$ cat src/rtl/ps2_key_matrix_pkg.sv
// ut88_kbd_pkg: shared types, scancode constants and lookup tables for the
// PS/2 to UT-88 keyboard bridge.
//   kbd_state_t  - prefix decoder states
//   mat_map_t    - {hit, col, row} result of map_matrix()
//   hex_map_t    - {hit, val} result of map_hex()
package ut88_kbd_pkg;

    typedef enum logic [2:0] {
        ST_IDLE,
        ST_BRK,
        ST_EXT,
        ST_EXT_BRK,
        ST_SKIP
    } kbd_state_t;

    localparam logic [7:0] BRK_CODE    = 8'hF0;
    localparam logic [7:0] EXT_CODE    = 8'hE0;
    localparam logic [7:0] PAUSE_CODE  = 8'hE1;
    localparam logic [7:0] ACK_CODE    = 8'hFA;
    localparam logic [7:0] BAT_CODE    = 8'hAA;
    localparam logic [7:0] LSHIFT_CODE = 8'h12;
    localparam logic [7:0] RSHIFT_CODE = 8'h59;
    localparam logic [7:0] CAPS_CODE   = 8'h58;
    localparam logic [2:0] PAUSE_SKIP  = 3'd7;

    typedef struct packed {
        logic       hit;
        logic [2:0] col;
        logic [2:0] row;
    } mat_map_t;

    typedef struct packed {
        logic       hit;
        logic [7:0] val;
    } hex_map_t;

    // Scancode (with E0 flag) to matrix position.
    function automatic mat_map_t map_matrix(input logic ext, input logic [7:0] code);
        mat_map_t m;
        m = '0;
        case ({ext, code})
            9'h045: m = {1'b1, 3'd0, 3'd0};
            9'h016: m = {1'b1, 3'd0, 3'd1};
            9'h01E: m = {1'b1, 3'd0, 3'd2};
            9'h026: m = {1'b1, 3'd0, 3'd3};
            9'h025: m = {1'b1, 3'd0, 3'd4};
            9'h02E: m = {1'b1, 3'd0, 3'd5};
            9'h036: m = {1'b1, 3'd0, 3'd6};
            9'h03D: m = {1'b1, 3'd1, 3'd0};
            9'h03E: m = {1'b1, 3'd1, 3'd1};
            9'h046: m = {1'b1, 3'd1, 3'd2};
            9'h174: m = {1'b1, 3'd7, 3'd0};
            9'h16B: m = {1'b1, 3'd7, 3'd1};
            9'h175: m = {1'b1, 3'd7, 3'd2};
            9'h05A: m = {1'b1, 3'd7, 3'd3};
            9'h172: m = {1'b1, 3'd7, 3'd4};
            9'h066: m = {1'b1, 3'd7, 3'd5};
            9'h029: m = {1'b1, 3'd7, 3'd6};
            default: m = '0;
        endcase
        return m;
    endfunction

    // Scancode to monitor keypad value ('0' is coded as 10h, Esc as 80h).
    function automatic hex_map_t map_hex(input logic [7:0] code);
        hex_map_t h;
        h.hit = 1'b1;
        case (code)
            8'h45: h.val = 8'h10;
            8'h16: h.val = 8'h01;
            8'h1E: h.val = 8'h02;
            8'h26: h.val = 8'h03;
            8'h25: h.val = 8'h04;
            8'h2E: h.val = 8'h05;
            8'h36: h.val = 8'h06;
            8'h3D: h.val = 8'h07;
            8'h3E: h.val = 8'h08;
            8'h46: h.val = 8'h09;
            8'h1C: h.val = 8'h0A;
            8'h32: h.val = 8'h0B;
            8'h21: h.val = 8'h0C;
            8'h23: h.val = 8'h0D;
            8'h24: h.val = 8'h0E;
            8'h2B: h.val = 8'h0F;
            8'h76: h.val = 8'h80;
            default: begin
                h.hit = 1'b0;
                h.val = 8'h00;
            end
        endcase
        return h;
    endfunction

endpackage

$ cat src/rtl/ps2_key_matrix_if.sv
// ps2_key_matrix_if: bundle between the scancode source / CPU side (master)
// and the keyboard bridge (slave).
//   rx_data/rx_valid  scancode byte + strobe
//   flush             release all keys, empty FIFO
//   col_sel/row_data  active-low matrix scan
//   any_key/shift/caps key state flags
//   key_code/key_valid/key_pop  show-ahead hex FIFO
//   overflow          sticky FIFO drop flag
interface ps2_key_matrix_if #(
    parameter int COLS = 8,
    parameter int ROWS = 7
);
    logic [7:0]      rx_data;
    logic            rx_valid;
    logic            flush;
    logic [COLS-1:0] col_sel;
    logic [ROWS-1:0] row_data;
    logic            any_key;
    logic            shift;
    logic            caps;
    logic [7:0]      key_code;
    logic            key_valid;
    logic            key_pop;
    logic            overflow;

    modport master (
        output rx_data, rx_valid, flush, col_sel, key_pop,
        input  row_data, any_key, shift, caps, key_code, key_valid, overflow
    );

    modport slave (
        input  rx_data, rx_valid, flush, col_sel, key_pop,
        output row_data, any_key, shift, caps, key_code, key_valid, overflow
    );
endinterface

$ cat src/rtl/ps2_key_matrix_fifo.sv
// kbd_fifo: show-ahead FIFO for monitor keypad codes.
//   clk, rst (async active-low), flush (sync clear)
//   push/din, pop/dout (dout = head, 0 when empty), count, full, empty
// A push while full is accepted only if a pop frees a slot in the same cycle.
module kbd_fifo #(
    parameter int DEPTH  = 4,
    parameter int DATA_W = 8,
    localparam int AW    = $clog2(DEPTH)
) (
    input  logic              clk,
    input  logic              rst,
    input  logic              flush,
    input  logic              push,
    input  logic [DATA_W-1:0] din,
    input  logic              pop,
    output logic [DATA_W-1:0] dout,
    output logic [AW:0]       count,
    output logic              full,
    output logic              empty
);
    logic [DATA_W-1:0] mem [DEPTH];
    logic [AW-1:0]     rd_ptr;
    logic [AW-1:0]     wr_ptr;
    logic              do_push;
    logic              do_pop;

    assign empty   = (count == '0);
    assign full    = (count == (AW+1)'(DEPTH));
    assign do_pop  = pop && !empty;
    assign do_push = push && (!full || do_pop);
    assign dout    = empty ? '0 : mem[rd_ptr];

    always_ff @(posedge clk) begin
        if (do_push && !flush)
            mem[wr_ptr] <= din;
    end

    always_ff @(posedge clk or negedge rst) begin
        if (!rst) begin
            rd_ptr <= '0;
            wr_ptr <= '0;
            count  <= '0;
        end else if (flush) begin
            rd_ptr <= '0;
            wr_ptr <= '0;
            count  <= '0;
        end else begin
            if (do_push) wr_ptr <= wr_ptr + 1'b1;
            if (do_pop)  rd_ptr <= rd_ptr + 1'b1;
            case ({do_push, do_pop})
                2'b10:   count <= count + 1'b1;
                2'b01:   count <= count - 1'b1;
                default: count <= count;
            endcase
        end
    end
endmodule

$ cat src/rtl/ps2_key_matrix.sv
// ps2_key_matrix: turns the PS/2 scancode stream into the UT-88 key matrix,
// Shift/Caps flags and a hex-key FIFO.
//   clk  system clock
//   rst  asynchronous active-low reset
//   bus  ps2_key_matrix_if.slave (scancodes in, matrix/flags/FIFO out)
module ps2_key_matrix
    import ut88_kbd_pkg::*;
#(
    parameter int COLS       = 8,
    parameter int ROWS       = 7,
    parameter int FIFO_DEPTH = 4
) (
    input logic             clk,
    input logic             rst,
    ps2_key_matrix_if.slave bus
);
    localparam int CNT_W = $clog2(FIFO_DEPTH) + 1;

    kbd_state_t                 state, state_nx;
    logic [2:0]                 skip_cnt, skip_nx;
    logic                       rx_ignore;
    logic                       ev_vld_p0, ev_make_p0, ev_ext_p0;
    logic [7:0]                 ev_code_p0;
    mat_map_t                   mm;
    hex_map_t                   hx;
    logic                       mat_we;
    logic [COLS-1:0][ROWS-1:0]  mat;
    logic                       shift_l, shift_r, caps_q, caps_held;
    logic                       fifo_push, fifo_full, fifo_empty, overflow_q;
    logic [7:0]                 fifo_dout;
    logic [CNT_W-1:0]           fifo_count;
    logic [ROWS-1:0]            row_nx, row_p1;
    logic                       row_hit;

    // ACK/BAT bytes from the keyboard are transparent, except inside Pause.
    assign rx_ignore = ((bus.rx_data == ACK_CODE) || (bus.rx_data == BAT_CODE))
                       && (state != ST_SKIP);

    always_ff @(posedge clk or negedge rst) begin
        if (!rst) begin
            state    <= ST_IDLE;
            skip_cnt <= '0;
        end else begin
            state    <= state_nx;
            skip_cnt <= skip_nx;
        end
    end

    always_comb begin
        state_nx = state;
        skip_nx  = skip_cnt;
        if (bus.flush) begin
            state_nx = ST_IDLE;
            skip_nx  = '0;
        end else if (bus.rx_valid && !rx_ignore) begin
            case (state)
                ST_IDLE: begin
                    if (bus.rx_data == BRK_CODE)
                        state_nx = ST_BRK;
                    else if (bus.rx_data == EXT_CODE)
                        state_nx = ST_EXT;
                    else if (bus.rx_data == PAUSE_CODE) begin
                        state_nx = ST_SKIP;
                        skip_nx  = PAUSE_SKIP;
                    end
                end
                ST_EXT:     state_nx = (bus.rx_data == BRK_CODE) ? ST_EXT_BRK : ST_IDLE;
                ST_BRK:     state_nx = ST_IDLE;
                ST_EXT_BRK: state_nx = ST_IDLE;
                ST_SKIP: begin
                    skip_nx = skip_cnt - 3'd1;
                    if (skip_cnt <= 3'd1)
                        state_nx = ST_IDLE;
                end
                default:    state_nx = ST_IDLE;
            endcase
        end
    end

    always_comb begin
        ev_vld_p0  = 1'b0;
        ev_make_p0 = 1'b0;
        ev_ext_p0  = 1'b0;
        ev_code_p0 = bus.rx_data;
        if (bus.rx_valid && !bus.flush && !rx_ignore) begin
            case (state)
                ST_IDLE: begin
                    if ((bus.rx_data != BRK_CODE) && (bus.rx_data != EXT_CODE)
                        && (bus.rx_data != PAUSE_CODE)) begin
                        ev_vld_p0  = 1'b1;
                        ev_make_p0 = 1'b1;
                    end
                end
                ST_EXT: begin
                    if (bus.rx_data != BRK_CODE) begin
                        ev_vld_p0  = 1'b1;
                        ev_make_p0 = 1'b1;
                        ev_ext_p0  = 1'b1;
                    end
                end
                ST_BRK:     ev_vld_p0 = 1'b1;
                ST_EXT_BRK: begin
                    ev_vld_p0 = 1'b1;
                    ev_ext_p0 = 1'b1;
                end
                default: ;
            endcase
        end
    end

    // ---- stage p0: decoded event updates key state ----
    assign mm     = map_matrix(ev_ext_p0, ev_code_p0);
    assign hx     = map_hex(ev_code_p0);
    assign mat_we = ev_vld_p0 && mm.hit && (int'(mm.col) < COLS) && (int'(mm.row) < ROWS);

    always_ff @(posedge clk or negedge rst) begin
        if (!rst)
            mat <= '0;
        else if (bus.flush)
            mat <= '0;
        else if (mat_we) begin
            for (int c = 0; c < COLS; c++)
                for (int r = 0; r < ROWS; r++)
                    if ((c == int'(mm.col)) && (r == int'(mm.row)))
                        mat[c][r] <= ev_make_p0;
        end
    end

    // caps_held suppresses re-toggling on typematic repeats of Caps Lock.
    always_ff @(posedge clk or negedge rst) begin
        if (!rst) begin
            shift_l   <= 1'b0;
            shift_r   <= 1'b0;
            caps_q    <= 1'b0;
            caps_held <= 1'b0;
        end else if (bus.flush) begin
            shift_l   <= 1'b0;
            shift_r   <= 1'b0;
            caps_held <= 1'b0;
        end else if (ev_vld_p0 && !ev_ext_p0) begin
            case (ev_code_p0)
                LSHIFT_CODE: shift_l <= ev_make_p0;
                RSHIFT_CODE: shift_r <= ev_make_p0;
                CAPS_CODE: begin
                    if (ev_make_p0) begin
                        if (!caps_held)
                            caps_q <= ~caps_q;
                        caps_held <= 1'b1;
                    end else begin
                        caps_held <= 1'b0;
                    end
                end
                default: ;
            endcase
        end
    end

    assign fifo_push = ev_vld_p0 && ev_make_p0 && !ev_ext_p0 && hx.hit;

    kbd_fifo #(
        .DEPTH  (FIFO_DEPTH),
        .DATA_W (8)
    ) u_fifo (
        .clk   (clk),
        .rst   (rst),
        .flush (bus.flush),
        .push  (fifo_push),
        .din   (hx.val),
        .pop   (bus.key_pop),
        .dout  (fifo_dout),
        .count (fifo_count),
        .full  (fifo_full),
        .empty (fifo_empty)
    );

    always_comb begin
        assert (fifo_count <= CNT_W'(FIFO_DEPTH));
    end

    always_ff @(posedge clk or negedge rst) begin
        if (!rst)
            overflow_q <= 1'b0;
        else if (fifo_push && fifo_full && !bus.key_pop)
            overflow_q <= 1'b1;
    end

    // ---- stage p1: registered row readback ----
    always_comb begin
        row_nx  = '1;
        row_hit = 1'b0;
        for (int r = 0; r < ROWS; r++) begin
            row_hit = 1'b0;
            for (int c = 0; c < COLS; c++)
                row_hit = row_hit | (mat[c][r] & ~bus.col_sel[c]);
            row_nx[r] = ~row_hit;
        end
    end

    always_ff @(posedge clk or negedge rst) begin
        if (!rst)
            row_p1 <= '1;
        else
            row_p1 <= row_nx;
    end

    assign bus.row_data  = row_p1;
    assign bus.any_key   = |mat;
    assign bus.shift     = shift_l | shift_r;
    assign bus.caps      = caps_q;
    assign bus.key_code  = fifo_dout;
    assign bus.key_valid = !fifo_empty;
    assign bus.overflow  = overflow_q;
endmodule
$ cat src/flat_wrapper.sv
// flat-port wrapper written by rule: the top's interface ports become plain ports
module ps2_key_matrix_flat import ut88_kbd_pkg::*;
#(
    parameter int COLS       = 8,
    parameter int ROWS       = 7,
    parameter int FIFO_DEPTH = 4
)
  (clk, rst, bus_rx_data, bus_rx_valid, bus_flush, bus_col_sel, bus_key_pop, bus_row_data, bus_any_key, bus_shift, bus_caps, bus_key_code, bus_key_valid, bus_overflow);
  ps2_key_matrix_if #(.COLS(COLS), .ROWS(ROWS)) bus_i ();
  input logic clk;
  input logic rst;
  input wire logic [$bits(bus_i.rx_data)-1:0] bus_rx_data;
  input wire logic [$bits(bus_i.rx_valid)-1:0] bus_rx_valid;
  input wire logic [$bits(bus_i.flush)-1:0] bus_flush;
  input wire logic [$bits(bus_i.col_sel)-1:0] bus_col_sel;
  input wire logic [$bits(bus_i.key_pop)-1:0] bus_key_pop;
  output wire logic [$bits(bus_i.row_data)-1:0] bus_row_data;
  output wire logic [$bits(bus_i.any_key)-1:0] bus_any_key;
  output wire logic [$bits(bus_i.shift)-1:0] bus_shift;
  output wire logic [$bits(bus_i.caps)-1:0] bus_caps;
  output wire logic [$bits(bus_i.key_code)-1:0] bus_key_code;
  output wire logic [$bits(bus_i.key_valid)-1:0] bus_key_valid;
  output wire logic [$bits(bus_i.overflow)-1:0] bus_overflow;
  assign bus_i.rx_data = bus_rx_data;
  assign bus_i.rx_valid = bus_rx_valid;
  assign bus_i.flush = bus_flush;
  assign bus_i.col_sel = bus_col_sel;
  assign bus_i.key_pop = bus_key_pop;
  assign bus_row_data = bus_i.row_data;
  assign bus_any_key = bus_i.any_key;
  assign bus_shift = bus_i.shift;
  assign bus_caps = bus_i.caps;
  assign bus_key_code = bus_i.key_code;
  assign bus_key_valid = bus_i.key_valid;
  assign bus_overflow = bus_i.overflow;
  ps2_key_matrix #(.COLS(COLS), .ROWS(ROWS), .FIFO_DEPTH(FIFO_DEPTH)) u_core (.clk(clk), .rst(rst), .bus(bus_i));
endmodule
$ cat config.mk
export PLATFORM = ihp-sg13g2
export DESIGN_NAME = ps2_key_matrix_flat
export DESIGN_NICKNAME = d
export VERILOG_FILES = /design/src/rtl/ps2_key_matrix_pkg.sv /design/src/rtl/ps2_key_matrix_if.sv /design/src/rtl/ps2_key_matrix_fifo.sv /design/src/rtl/ps2_key_matrix.sv /design/src/flat_wrapper.sv
export SDC_FILE = /design/constraint.sdc
export NUM_CORES = 1
export LEC_CHECK = 0
export BUFFER_PORTS_ARGS = -buffer_cell sg13g2_buf_2
export CAP_MARGIN = 15
export CORE_UTILIZATION = 53
export DETAILED_ROUTE_END_ITERATION = 7
export PLACE_DENSITY = 0.75
export RECOVER_POWER = 100
export SYNTH_ARGS = -nofsm -noshare
export SYNTH_HDL_FRONTEND = slang
export SYNTH_SLANG_ARGS = --single-unit
export TNS_END_PERCENT = 20
$ cat constraint.sdc
create_clock -name clk -period 2 [get_ports clk]
set_clock_uncertainty 0.1 [all_clocks]
set_input_delay 0.4 -clock clk [delete_from_list [all_inputs] [get_ports clk]]
set_output_delay 0.4 -clock clk [all_outputs]
set_load 0.005 [all_outputs]
# == After elaboration in Yosys (flattened, before gate mapping) ==
# Memory sizes are Yosys's and may differ from the RTL's.
# Cells that the tools add are included.
# classes
addsub,5
n_lt_le_gt_ge,2
eq_ne,71
n_mux,102
bitwise_logic,124
n_reduce_logical,216
# op_table
op,count
case mux 8 bit (17 select lines),1
nonzero test 2 bit,64
case mux 7 bit (17 select lines),1
AND reduction 2 bit,59
two-way mux 56 bit,2
== test 8 x 6 -> 1 bit (second input constant),11
two-way mux 1 bit,74
logical AND 1 bit,73
== test 9 x 6 -> 1 bit (second input constant),7
AND 1 bit,56
OR reduction 56 bit,1
OR 1 bit,50
== test 8 x 7 -> 1 bit (second input constant),5
== test 8 bit (second input constant),5
== test 9 x 7 -> 1 bit (second input constant),4
== test 9 bit (second input constant),4
two-way mux 3 bit,12
== test 8 x 5 -> 1 bit (second input constant),4
== test 3 bit (first input constant),8
!= test 8 bit (second input constant),3
== test 9 x 5 -> 1 bit (second input constant),2
inverter 1 bit,18
OR reduction 17 bit,1
== test 2 x 3 -> 1 bit (first input constant),4
27 further kinds,51
# word_totals
register_bits,81
ram_bits,32
inputBits,21
out_inout_bits,20
wordCells,588
mem_count,1
# mem_list
memory,words,word_bits,rd,rd_ports_with_merged_regs,wr,line_no,text
u_core.u_fifo.mem,4,8,1,0,1,ps2_key_matrix_fifo.sv:21,logic [DATA_W-1:0] mem [DEPTH];

# == Longest topological paths before layout ==
# Gate-level depths: netlist (run 1).
# logic_depth
depth_word,13
mapped_depth,11
ltp_nobuf,8

# == By module ==
# A second synthesis (run 1) with hierarchy kept.
# unflattened
cells_unflattened,450
hier_area_um2,7908.6
# modules_own_cells
module,n_inst,cells_per_inst,area_each_um2,seq_area_each_um2
ps2_key_matrix,1,307,4483.0,1763.6
kbd_fifo,1,143,3425.6,1910.6

# == Worst setup path before layout (run 1) ==
# Ideal clock, no wire load.
# synth_timing
kind,input-to-reg
from,input bus_rx_data[3]
to,memory u_core.u_fifo.mem[0][0]
setup_time_ps,122
arrival_time_ps,1678
t_required_ps,1778
path_slack_ps,100
cell_stages,10
n_path_buf,2
path_cell_list,buf_16 -> nor2b_2 -> nand3_1 -> a21o_1 -> a221oi_1 -> nor4_2 -> nor3_2 -> and3_1 -> buf_8 -> mux2_1
# synth_via
elab_chain_len,13
elab_cells_between_ends,47
cone_classes,eq/ne (22); mux (12); reduce/logical (13)
# synth_lines
item,line_no,text
"start, declared",flat_wrapper.sv:12,input wire logic [$bits(bus_i.rx_data)-1:0] bus_rx_data;
!= test 8 bit (tied with other cells),"ps2_key_matrix.sv:88, ps2_key_matrix.sv:95",
logical AND 1 bit or logical OR 1 bit (tied branches),"ps2_key_matrix.sv:88, ps2_key_matrix.sv:36",
"logical AND 1 bit, on equally long branches","ps2_key_matrix.sv:89, ps2_key_matrix.sv:37",
two-way mux 1 bit or logical NOT 1 bit (tied branches),"ps2_key_matrix.sv:88, ps2_key_matrix.sv:85",
case mux 1 bit (3 select lines) (tied with other cells),ps2_key_matrix.sv:86,case (state)
two-way mux 1 bit,ps2_key_matrix.sv:85,if (bus.rx_valid && !bus.flush && !rx_ignore) begin
logical AND 1 bit or logical NOT 1 bit (tied branches),ps2_key_matrix.sv:158,assign fifo_push = ev_vld_p0 && ev_make_p0 && !ev_ext_p0 && hx.hit;
logical AND 1 bit (2 in series),ps2_key_matrix.sv:158,
logical AND 1 bit,ps2_key_matrix_fifo.sv:30,assign do_push = push && (!full || do_pop);
logical AND 1 bit,ps2_key_matrix_fifo.sv:34,if (do_push && !flush)
two-way mux 1 bit,ps2_key_matrix_fifo.sv:34,
two-way mux 1 bit (not written as such),ps2_key_matrix_fifo.sv:35,mem[wr_ptr] <= din;
"end, declared",ps2_key_matrix_fifo.sv:21,
# Several ways; a longest one is shown, not always the timed one.

# == Worst setup path after layout (run 1) ==
# layout_timing
from,register u_core.state[1]
to,memory u_core.u_fifo.mem[3][1]
# layout_via
elab_chain_len,12
elab_cells_between_ends,23
cone_classes,eq/ne (4); mux (8); reduce/logical (11)
# layout_lines
item,line_no,text
"start, declared",ps2_key_matrix.sv:19,"kbd_state_t state, state_nx;"
"start signal, assigned",ps2_key_matrix.sv:44,state <= state_nx;
"parallel branches: the longest is 6 deep, another holds == test 3 x 1 -> 1 bit",-,
logical AND 1 bit (*) (2 in series),ps2_key_matrix.sv:158,
logical AND 1 bit (*),ps2_key_matrix_fifo.sv:30,
logical AND 1 bit (*),ps2_key_matrix_fifo.sv:34,
two-way mux 1 bit (*),ps2_key_matrix_fifo.sv:34,
two-way mux 1 bit (not written as such) (*),ps2_key_matrix_fifo.sv:35,
# Every way passes the cells marked *.

==> results of run 1 <==
cells by family (layout without fill, tap and decap cells):
logic type      after synthesis  count (layout)  synth area share
flops                        67              67             0.440
mux                          35              35             0.101
simple gates                196             196             0.251
xor+xnor                      8               8            0.0156
other cells                   2              26           0.00195
compound gates               79              79             0.105
buf+inv                      61             162            0.0847
per-layer routing:
layer	GRT usage	up-vias	share of wire
Metal3	0.126	93	0.45
Metal1	-	1831	-
Metal5	0	-	0.0015
Metal4	0.000778	4	0.033
Metal2	0.207	1612	0.51
flip-flops by register name, summed over array words and instances, names as in the netlist, 2 cells and up:
signal	cells
u_core.bus.row_data	7
u_core.mat	18
u_core.skip_cnt	3
u_core.state	3
u_core.u_fifo.count	3
u_core.u_fifo.mem	24
u_core.u_fifo.rd_ptr	2
u_core.u_fifo.wr_ptr	2
how the worst max path moves through the flow:
stage | cells past startpoint | from | endpoint
2_1_floorplan | 10 | bus_rx_data[3] | u_core.u_fifo.mem[0][0]$_DFFE_PP_
3_5_place_dp | 9 | bus_rx_data[3] | u_core.u_fifo.mem[1][3]$_DFFE_PP_
3_3_place_gp | 9 | bus_rx_data[3] | u_core.u_fifo.mem[0][0]$_DFFE_PP_
4_1_cts | 8 | u_core.state[1]$_DFFE_PN0P_ | u_core.u_fifo.mem[0][2]$_DFFE_PP_
5_1_grt | 9 | u_core.state[1]$_DFFE_PN0P_ | u_core.u_fifo.mem[2][7]$_DFFE_PP_
6_report | 9 | u_core.state[1]$_DFFE_PN0P_ | u_core.u_fifo.mem[3][1]$_DFFE_PP_
report_power, final:
group	switching [mW]	internal, mW
Clock	0.389	0.621
Combinational	0.124	0.0877
Sequential	0.0210	1.87
Total	0.534	2.58
placed cells by master (no fill, tap or decap), types with 3 or more instances in the layout:
cell / instances
nor4_1: 12
dfrbpq_1: 67
buf_8: 18
a22oi_1: 9
nor4_2: 3
inv_1: 37
nand2b_1: 10
and2_1: 18
or2_2: 4
and3_1: 4
a21oi_1: 19
o21ai_1: 38
nand3_1: 25
nor2b_2: 4
nand2_1: 34
nor2_1: 30
mux2_1: 29
or4_1: 4
a21o_1: 10
nor3_1: 11
xor2_1: 6
mux4_1: 6
nand3b_1: 3
nor2b_1: 10
buf_2: 24
or2_1: 3
nand4_1: 10
buf_1: 80
tiehi: 24
critical path, delay by kind of cell, from the launching register on:
| kind | cells | cell delay (ps) |
|---|---|---|
| AND/OR/NAND/NOR | 5 | 720 |
| AO/OA/AOI/OAI | 2 | 270 |
| flip-flops | 1 | 220 |
| buffers and inverters | 1 | 190 |
| multiplexers | 1 | 180 |
stage by stage:
step | setup WS (ps) | setup TNS [ps] | cells | area (um2)
6_report | 185 | 0 | 573 | 8440
5_1_grt | 30.6 | 0 | 573 | 8440
4_1_cts | 224 | 0 | 573 | 8510
3_5_place_dp | -33.3 | -326 | 543 | 8050
3_3_place_gp | 4.29 | 0 | 543 | 8050
2_1_floorplan | 100 | 0 | 472 | 7630
cell type report:
class	count	area, um2	share of cell area
Sequential cell	67	3280	0.389
Inverter	26	145	0.0172
Clock buffer	17	392	0.0465
Multi-Input combinational cell	318	3510	0.416
Tie cell	26	189	0.0224
Timing Repair Buffer	106	846	0.100
Clock inverter	13	70.8	0.00839
==> summary.md, run 1 <==
| Metric | Value |
|---|---|
| CTS max path bufs | 2 |
| RSZ-0062 raised after global routing | no |
| Mean Syn Cell Area | 16.6 um2 |
| Arrival @ worst endpoint | 1920 ps |
| Post-Syn Area | 0.00746 mm2 |
| Metal3 wire length | 6.15 mm |
| Initial antenna violation count | 0 |
| Seq/Total Area, Yosys | 0.440 |
| Peak supply drop | 9.84 mV |
| Die X | 154 um |
| TritonCTS clock tree | built |
| Seq cells post-synth | 67 |
| Antenna Nets Post-Route | 0 |
| Max_cap viols | 0 |
| Slew @ Worst Pin | 456 ps |
| Hold slack final | 185 ps |
| Area Overhead vs Synth | 13.1% |
| Antenna Cells | 0 |
| Final setup viols | 0 |
| DPL Wire Length | 10.8 mm |
| Minimum period implied by the final worst setup slack | 1820 ps |
| Most instantiated library cell after synthesis | dfrbpq_1 |
| Clock Latency Late Sink | 330 ps |
| Root buf cell | buf_4 |
| Worst r2r dst | u_core.u_fifo.mem[3][1]$_DFFE_PP_ |
| Fmax | 551 MHz |
| Hold Crit Start | u_core.bus.caps$_DFFE_PN0P_ |
| R2R Path Start | u_core.state[1]$_DFFE_PN0P_ |
| Startpoint Class | flip-flop |
| RD Place Congestion | 0.519 |
| FF-to-FF path depth | 9 |
| Cts bufs inserted | 17 |
| Initial DRT Pass Iterations | 4 |
| Gr usage total | 0.0812 |
| Pin count of the biggest net entering global routing | 17 |
| Top cells by count, synth | dfrbpq_1 (67), o21ai_1 (38), nand2_1 (34) |
| Final nets | 583 |
| Rel. slew slack | 0.818 |
| Pwr Density | 369 mW/mm2 |
| Failing checks | max-fanout violations |
| Yosys top cell area share | 0.440 |
| 1st-iter DRT viols | 309 |
| Routed WL per cell | 23.8 um |
| Total wire length | 13.6 mm |
| Post-CTS setup buffers | 0 |
| Final Util | 0.610 |
| DR DRC count | 0 |
| Row cnt | 31 |
| Max stage delay cell, worst path | dfrbpq_1 |
| Final Hold Vio Count | 0 |
| Most common flop cell mapped by yosys | dfrbpq_1 |
| Fillers | 735 |
| Synthesis Warnings | 1 |
| CP Cell Sequence | nor2_1, a21o_1, o21ai_1, nor3_2, nand2_1, nor3_2, nand3_1, buf_1, mux2_1 |
| # clock sinks | 67 |
| Wl on Metal2 | 7.00 mm |
| Slowest stage delay, CP | 220 ps |
| Worst hold endpoint | u_core.bus.caps$_DFFE_PN0P_ |
| Hold bufs inserted after CTS | 0 |
| Period utilisation layout | 0.908 |
| Wire length on Metal4 | 451 um |
| Clk pin slew, worst setup/hold paths | 30 ps |
| Vias/cell | 6.18 |
| Worst Path Max Fanout | 7 |
| Die H | 154 um |
| Share of layout cells above drive strength 1 | 0.112 |
| R2r setup slk | 180 ps |
| Max-fanout violation count | 1 |
| Core area | 0.0138 mm2 |
| Initial Util | 0.539 |
| Vias in the first global route | 3,552 |
| Crit end category | flip-flop |
| Resize count post-CTS | 0 |
| Slew Viols, Final | 0 |
| Mapped Cells | 448 |
| Ports | 41 |
| Status | complete, but fails checks |
| # Taps | 0 |
| Cell mode on critical path | nor3_2 |
| Grt total ovfl | 0 |
| First-pass GRT wire length | 22.1 mm |
| Die footprint | 0.0236 mm2 |
| Worst Setup Path Type | reg -> reg |
| DR vias | 3,540 |
| Static Leak | 380 nW |
| Dominant cell type by area after synthesis | dfrbpq_1 |
| Req. time, crit path | 2110 ps |
| H-tree depth | 4 |
| IO Port Bufs | 38 |
| Hold depth | 1 |
| Total power | 3.11 mW |
| Yosys cell types | 42 |
| Worst Hold Class | reg -> reg |
| Dominant cells by area after synthesis | dfrbpq_1 (44%), mux2_1 (7.1%), o21ai_1 (4.6%) |
Power figures use the tool's default switching activity.
==> inputs of run 2 (changes only) <==
--- a/config.mk
+++ b/config.mk
@@ -9,7 +9,7 @@
 export CAP_MARGIN = 15
 export CORE_UTILIZATION = 53
 export DETAILED_ROUTE_END_ITERATION = 7
-export PLACE_DENSITY = 0.75
+export PLACE_DENSITY_LB_ADDON = 0.12
 export RECOVER_POWER = 100
 export SYNTH_ARGS = -nofsm -noshare
 export SYNTH_HDL_FRONTEND = slang
==> summary.md, run 2 (synthesized netlist as in run 1, its figures left out) <==
| Metric | Value |
|---|---|
| # clock sinks | 67 (unchanged) |
| Worst Path Max Fanout | 6 (-1) |
| Clock Latency Late Sink | 330 ps (about the same) |
| Post-route worst setup slack | 228 ps (+42.9 ps) |
| Area Overhead vs Synth | 13.5% |
| Antenna Cells | 0 (unchanged) |
| Gr usage total | 0.0802 (-0.000970) |
| Critical Path Source | bus_rx_data[3] |
| DR DRC count | 0 (unchanged) |
| RD Place Congestion | 0.487 (-6.3%) |
| Hold bufs inserted after CTS | 0 (unchanged) |
| DP Area | 0.00806 mm2 (+0.20%) |
| H-tree depth | 4 (unchanged) |
| IO Port Bufs | 38 (unchanged) |
| DR vias | 3,440 (-2.8%) |
| CP Cell Sequence | buf_2, nor2b_2, nand3_1, a21o_1, a221oi_1, nor4_2, nor3_2, and3_1, mux2_1 |
| Core area | 0.0138 mm2 (unchanged) |
| Cts bufs inserted | 17 (unchanged) |
| Design area | 0.00846 mm2 (+0.34%) |
| Crit end category | flip-flop |
| Dpl ws | -71.3 ps (-38.0 ps) |
| Row cnt | 31 (unchanged) |
| Max-fanout violation count | 1 (unchanged) |
| Failing checks | max-fanout violations |
| First-pass GRT wire length | 21.9 mm (-0.65%) |
| Grt total ovfl | 0 (unchanged) |
| Total wire length | 13.2 mm (-3.3%) |
| DPL Wire Length | 10.6 mm (-1.8%) |
| Hold Crit Start | u_core.bus.overflow$_DFFE_PN0P_ |
| Number of flip-flops in the largest register | 24 (unchanged) |
| Ports | 41 (unchanged) |
| Arrival @ worst endpoint | 1880 ps (-40 ps) |
| # Taps | 0 (unchanged) |
| Vias/cell | 5.94 (-3.8%) |
| Period utilisation layout | 0.886 (-0.0215) |
| Post-Place Cells | 549 (+1.1%) |
| Crit path max-delay family | simple AND/OR/NAND/NOR gates |
| R2r setup slk | 280 ps (+100 ps) |
| Total power | 3.10 mW (-0.34%) |
| Worst hold endpoint | u_core.bus.overflow$_DFFE_PN0P_ |
| Peak supply drop | 7.39 mV (-25%) |
| 1st-iter DRT viols | 230 (-26%) |
| Slowest stage delay, CP | 270 ps (+50 ps) |
| Worst r2r dst | u_core.mat[52]$_DFFE_PN0P_ |
| Die X | 154 um (unchanged) |
| Die footprint | 0.0236 mm2 (unchanged) |
| Reg with most FFs | u_core.u_fifo.mem |
| TritonCTS clock tree | built |
| Minimum period implied by the final worst setup slack | 1770 ps (-42.9 ps) |
| Initial antenna violation count | 0 (unchanged) |
| Worst Hold Class | reg -> reg |
| Die H | 154 um (unchanged) |
| Max_cap viols | 0 (unchanged) |
| Post-CTS setup buffers | 0 (unchanged) |
| Initial Util | 0.539 (unchanged) |
| Final Hold Vio Count | 0 (unchanged) |
| Routed WL per cell | 22.7 um (-4.3%) |
| R2R Path Start | u_core.state[1]$_DFFE_PN0P_ |
| Worst Setup Path Type | in -> reg |
| Hold depth | 1 (unchanged) |
| Status | complete, but fails checks |
| Pwr Density | 366 mW/mm2 (-0.69%) |
| Static Leak | 372 nW (-2.1%) |
| Commonest non-fill, non-tap cell in the layout | buf_1 |
| Slew Viols, Final | 0 (unchanged) |
| Initial DRT Pass Iterations | 4 (unchanged) |
| Final setup viols | 0 (unchanged) |
| Clk pin slew, worst setup/hold paths | 30 ps (about the same) |
| Share of layout cells above drive strength 1 | 0.0984 (-0.0132) |
| Startpoint Class | primary input |
| Final nets | 589 (+1.0%) |
| Rel. slew slack | 0.861 (+0.0428) |
| Resize count post-CTS | 0 (unchanged) |
| Non-filler cells, final | 579 (+1.0%) |
| Commonest cells after routing, fill and taps aside | buf_1 (94), dfrbpq_1 (67), o21ai_1 (38), inv_1 (37), nand2_1 (34) |
| Pin count of the biggest net entering global routing | 17 (unchanged) |
| Slew @ Worst Pin | 349 ps (-107 ps) |
| CTS max path bufs | 2 (unchanged) |
| Max stage delay cell, worst path | a221oi_1 |
| CP Buf/Inv Count | 1 (unchanged) |
| Fmax | 564 MHz (+2.4%) |
| FF-to-FF path depth | 9 (unchanged) |
| Req. time, crit path | 2110 ps (about the same) |
| RSZ-0062 raised after global routing | no |
| Antenna Nets Post-Route | 0 (unchanged) |
| Vias in the first global route | 3,602 (+1.4%) |
| Root buf cell | buf_4 |
run 2: worst max-delay path by stage:
stage	endpoint	slack [ps]	cells past startpoint
final	u_core.u_fifo.mem[0][0]$_DFFE_PP_	230	9
after global routing	u_core.mat[5]$_DFFE_PN0P_	80	9
after CTS	bus_key_code[2]	260	3
after detailed placement	u_core.u_fifo.mem[0][0]$_DFFE_PP_	-70	9
after global placement	u_core.u_fifo.mem[1][0]$_DFFE_PP_	-10	9
after floorplan	u_core.u_fifo.mem[0][0]$_DFFE_PP_	100	10
run 2: metrics by stage:
stage / utilization / hold WS, ps / setup TNS, ps
after floorplan: - / 164 / 0
after global placement: 0.583 / 168 / -102
after detailed placement: 0.583 / 177 / -1070
after CTS: 0.616 / 186 / 0
after global routing: 0.612 / 175 / 0
final: 0.612 / 180 / 0
run 2: worst reg2reg max path, stage by stage (launching register included):
cell and delay (ps):
dfrbpq_1 230, nor2_1 130, a21o_1 140, o21ai_1 80
buf_8 100, nor3_1 210, nor2b_2 120, a21oi_1 290
o21ai_1 130, o21ai_1 60
run 2: where the power goes:
| part | internal, mW | switching, mW | total [mW] |
|---|---|---|---|
| clock network | 0.621 | 0.383 | 1.00 |
| registers | 1.87 | 0.0208 | 1.89 |
| logic | 0.0861 | 0.121 | 0.207 |
run 2: routing by layer:
| metal | up-vias | GRT usage | wire [um] |
|---|---|---|---|
| Metal1 | 1841 | - | - |
| Metal2 | 1518 | 0.200 | 6560 |
| Metal3 | 79 | 0.128 | 5990 |
| Metal4 | 2 | 0.00117 | 588 |
| Metal5 | - | 0 | 25 |
run 2: cell type report:
type / count / area, um2
Timing Repair Buffer: 112 / 865
Inverter: 26 / 145
Clock inverter: 13 / 70.8
Tie cell: 26 / 189
Multi-Input combinational cell: 318 / 3520
Fill cell: 764 / 5370
Clock buffer: 17 / 392
Sequential cell: 67 / 3280
==> inputs of run 3 (changes only) <==
--- a/config.mk
+++ b/config.mk
@@ -7,8 +7,10 @@
 export LEC_CHECK = 0
 export BUFFER_PORTS_ARGS = -buffer_cell sg13g2_buf_2
 export CAP_MARGIN = 15
+export CORE_MARGIN = 20
 export CORE_UTILIZATION = 53
 export DETAILED_ROUTE_END_ITERATION = 7
+export HOLD_SLACK_MARGIN = 0.05
 export PLACE_DENSITY_LB_ADDON = 0.12
 export RECOVER_POWER = 100
 export SYNTH_ARGS = -nofsm -noshare
==> summary.md, run 3 (synthesized netlist as in run 1, its figures left out) <==
| Metric | Value |
|---|---|
| Status | complete, but fails checks |
| Failing checks | max-fanout violations |
| Reg with most FFs | u_core.u_fifo.mem |
| CTS max path bufs | 2 (unchanged) |
| Total wire length | 13.9 mm (+5.8%) |
| Antenna Nets Post-Route | 0 (unchanged) |
| Share of layout cells above drive strength 1 | 0.123 (+0.0249) |
| Critical Path Source | bus_rx_data[3] |
| FF-to-FF path depth | 9 (unchanged) |
| Sw power | 0.537 mW (+2.2%) |
| Hold slack final | 181 ps (+0.523 ps) |
| Vias in the first global route | 3,597 (-0.14%) |
| Die H | 159 um (+3.3%) |
| H-tree depth | 4 (unchanged) |
| Max stage delay cell, worst path | nand3_1 |
| Clock Power Share | 0.324 (about the same) |
| Row cnt | 30 (-3.2%) |
| Final Hold Vio Count | 0 (unchanged) |
| Highest routed layer | Metal4 |
| Worst r2r dst | u_core.bus.caps$_DFFE_PN0P_ |
| Area used by multi-input combinational logic | 0.00353 mm2 (+0.36%) |
| R2R Path Start | u_core.state[1]$_DFFE_PN0P_ |
| Max_cap viols | 0 (unchanged) |
| Req. time, crit path | 2120 ps (about the same) |
| Gr usage total | 0.0759 (-0.00432) |
| Clock Latency Late Sink | 340 ps (about the same) |
| Wire length on Metal4 | 586 um (-0.34%) |
| RD Place Congestion | 0.499 (+2.4%) |
| Minimum period implied by the final worst setup slack | 1820 ps (+50.7 ps) |
| # Taps | 0 (unchanged) |
| RSZ-0062 raised after global routing | no |
| Final Util | 0.643 (+0.0312) |
| Slowest stage delay, CP | 350 ps (+80 ps) |
| Die X | 159 um (+3.3%) |
| Rel. slew slack | 0.855 (-0.00599) |
| Pint | 2.58 mW (+0.30%) |
| Core area | 0.0134 mm2 (-3.2%) |
| # clock sinks | 67 (unchanged) |
| Critical path endpoint | u_core.u_fifo.mem[2][7]$_DFFE_PP_ |
| Worst Path Max Fanout | 6 (unchanged) |
| Final setup viols | 0 (unchanged) |
| Number of flip-flops in the largest register | 24 (unchanged) |
| TritonCTS clock tree | built |
| Final nets | 602 (+2.2%) |
| 1st-iter DRT viols | 184 (-20%) |
| Design area | 0.00861 mm2 (+1.7%) |
| Initial antenna violation count | 0 (unchanged) |
| Pwr Density | 363 mW/mm2 (-1.1%) |
| FF/Latch Area | 0.00328 mm2 (unchanged) |
| DP Area | 0.00816 mm2 (+1.2%) |
| Initial Util | 0.557 (+0.0180) |
| DPL Wire Length | 11.0 mm (+3.6%) |
| R2r setup slk | 260 ps (-20 ps) |
| Slew Viols, Final | 0 (unchanged) |
| Cell mode on critical path | nand3_1 |
| Arrival @ worst endpoint | 1940 ps (+60 ps) |
| Clk pin slew, worst setup/hold paths | 30 ps (about the same) |
| Worst Hold Class | reg -> reg |
| Period utilisation layout | 0.912 (+0.0254) |
| Startpoint Class | primary input |
| Antenna Cells | 0 (unchanged) |
| Logic pwr share | 0.070 (+0.003) |
| First-pass GRT wire length | 22.1 mm (+0.79%) |
| Grt total ovfl | 0 (unchanged) |
| Vias/cell | 5.96 (+0.33%) |
| Peak supply drop | 8.25 mV (+12%) |
| Root buf cell | buf_4 |
| Commonest cells after routing, fill and taps aside | buf_1 (94), dfrbpq_1 (67), o21ai_1 (38), inv_1 (37), nand2_1 (33) |
| Flop pwr share | 0.606 (-0.003) |
| Die footprint | 0.0252 mm2 (+6.6%) |
| Wl on Metal2 | 7.05 mm (+7.4%) |
| Cts bufs inserted | 17 (unchanged) |
| Pin count of the biggest net entering global routing | 17 (unchanged) |
| Area Overhead vs Synth | 15.5% |
| Fillers | 684 (-10%) |
| Final setup TNS | 0 ps (unchanged) |
| Static Leak | 344 nW (-7.3%) |
| Sw frac | 0.172 (+0.00270) |
| Metal3 wire length | 6.30 mm (+5.1%) |
| Fmax | 549 MHz (-2.8%) |
| Ports | 41 (unchanged) |
| Commonest non-fill, non-tap cell in the layout | buf_1 |
| IO Port Bufs | 38 (unchanged) |
| Max-fanout violation count | 1 (unchanged) |
| Routed WL per cell | 23.5 um (+3.5%) |
| DR DRC count | 0 (unchanged) |
| Crit end category | flip-flop |
| Worst Setup Path Type | in -> reg |
| DR vias | 3,529 (+2.6%) |
| CP Cell Sequence | buf_2, nor2b_2, nand3_1, a21o_1, a221oi_1, nor4_2, nor3_2, nand3_1, mux2_1 |
| Initial DRT Pass Iterations | 4 (unchanged) |
| Slew @ Worst Pin | 364 ps (+15.0 ps) |
-- run 3: cell count changes in the layout (fill, tap and decap cells not counted) --
cell,delta
buf_8,+1
nand2_2,+1
buf_2,+12
nor2_2,+1
nand2_1,-1
a21oi_2,+1
nor2_1,-1
a21oi_1,-1
-- run 3: worst max-delay path: cells and delay by family --
family | cells | cell delay [ps]
buf+inv | 1 | 60
simple gates | 5 | 860
mux | 1 | 210
compound gates | 2 | 380
-- run 3: stage by stage --
| stage | std cells | setup slack (ps) | power (mW) |
|---|---|---|---|
| after global routing | 592 | 4.16 | 3.23 |
| after CTS | 591 | 107 | 3.15 |
| final | 592 | 177 | 3.12 |
| after detailed placement | 561 | -210 | 2.13 |
| after global placement | 561 | -80.3 | 2.13 |
| after floorplan | 472 | 100 | 2.05 |
-- run 3: what timing repair did --
action                                  in CTS  in global routing
endpoints found under the setup margin       0                 12
hold buffers                                 0                  0
setup buffers                                0                  1
resized for setup                            0                  2
-- run 3: how the worst min path moves through the flow --
stage          cells past startpoint                         from                     endpoint
2_1_floorplan                      1  u_core.bus.caps$_DFFE_PN0P_  u_core.bus.caps$_DFFE_PN0P_
3_3_place_gp                       1  u_core.bus.caps$_DFFE_PN0P_  u_core.bus.caps$_DFFE_PN0P_
3_5_place_dp                       1  u_core.bus.caps$_DFFE_PN0P_  u_core.bus.caps$_DFFE_PN0P_
4_1_cts                            2                    bus_flush  u_core.state[1]$_DFFE_PN0P_
5_1_grt                            2                    bus_flush  u_core.state[1]$_DFFE_PN0P_
6_report                           1  u_core.bus.caps$_DFFE_PN0P_  u_core.bus.caps$_DFFE_PN0P_
-- run 3: layout make-up --
type | instances | share of cell area
Multi-Input combinational cell | 318 | 0.410
Sequential cell | 67 | 0.381
Timing Repair Buffer | 125 | 0.116
Clock buffer | 17 | 0.0455
Tie cell | 26 | 0.0219
Inverter | 26 | 0.0169
Clock inverter | 13 | 0.00822
-- run 3: routing by layer --
metal | GRT usage | vias to the layer above
Metal1 | - | 1867
Metal2 | 0.186 | 1566
Metal3 | 0.124 | 96
Metal4 | 0.000536 | 0
Metal5 | 0 | -
-- run 3: power by group through the flow --
stage               logic (mW)  registers (mW)  clock network, mW
floorplan                0.148            1.90                  0
global placement         0.217            1.91                  0
detailed placement       0.221            1.91                  0
CTS                      0.222            1.89               1.04
global route             0.242            1.89               1.09
finish                   0.218            1.89               1.01
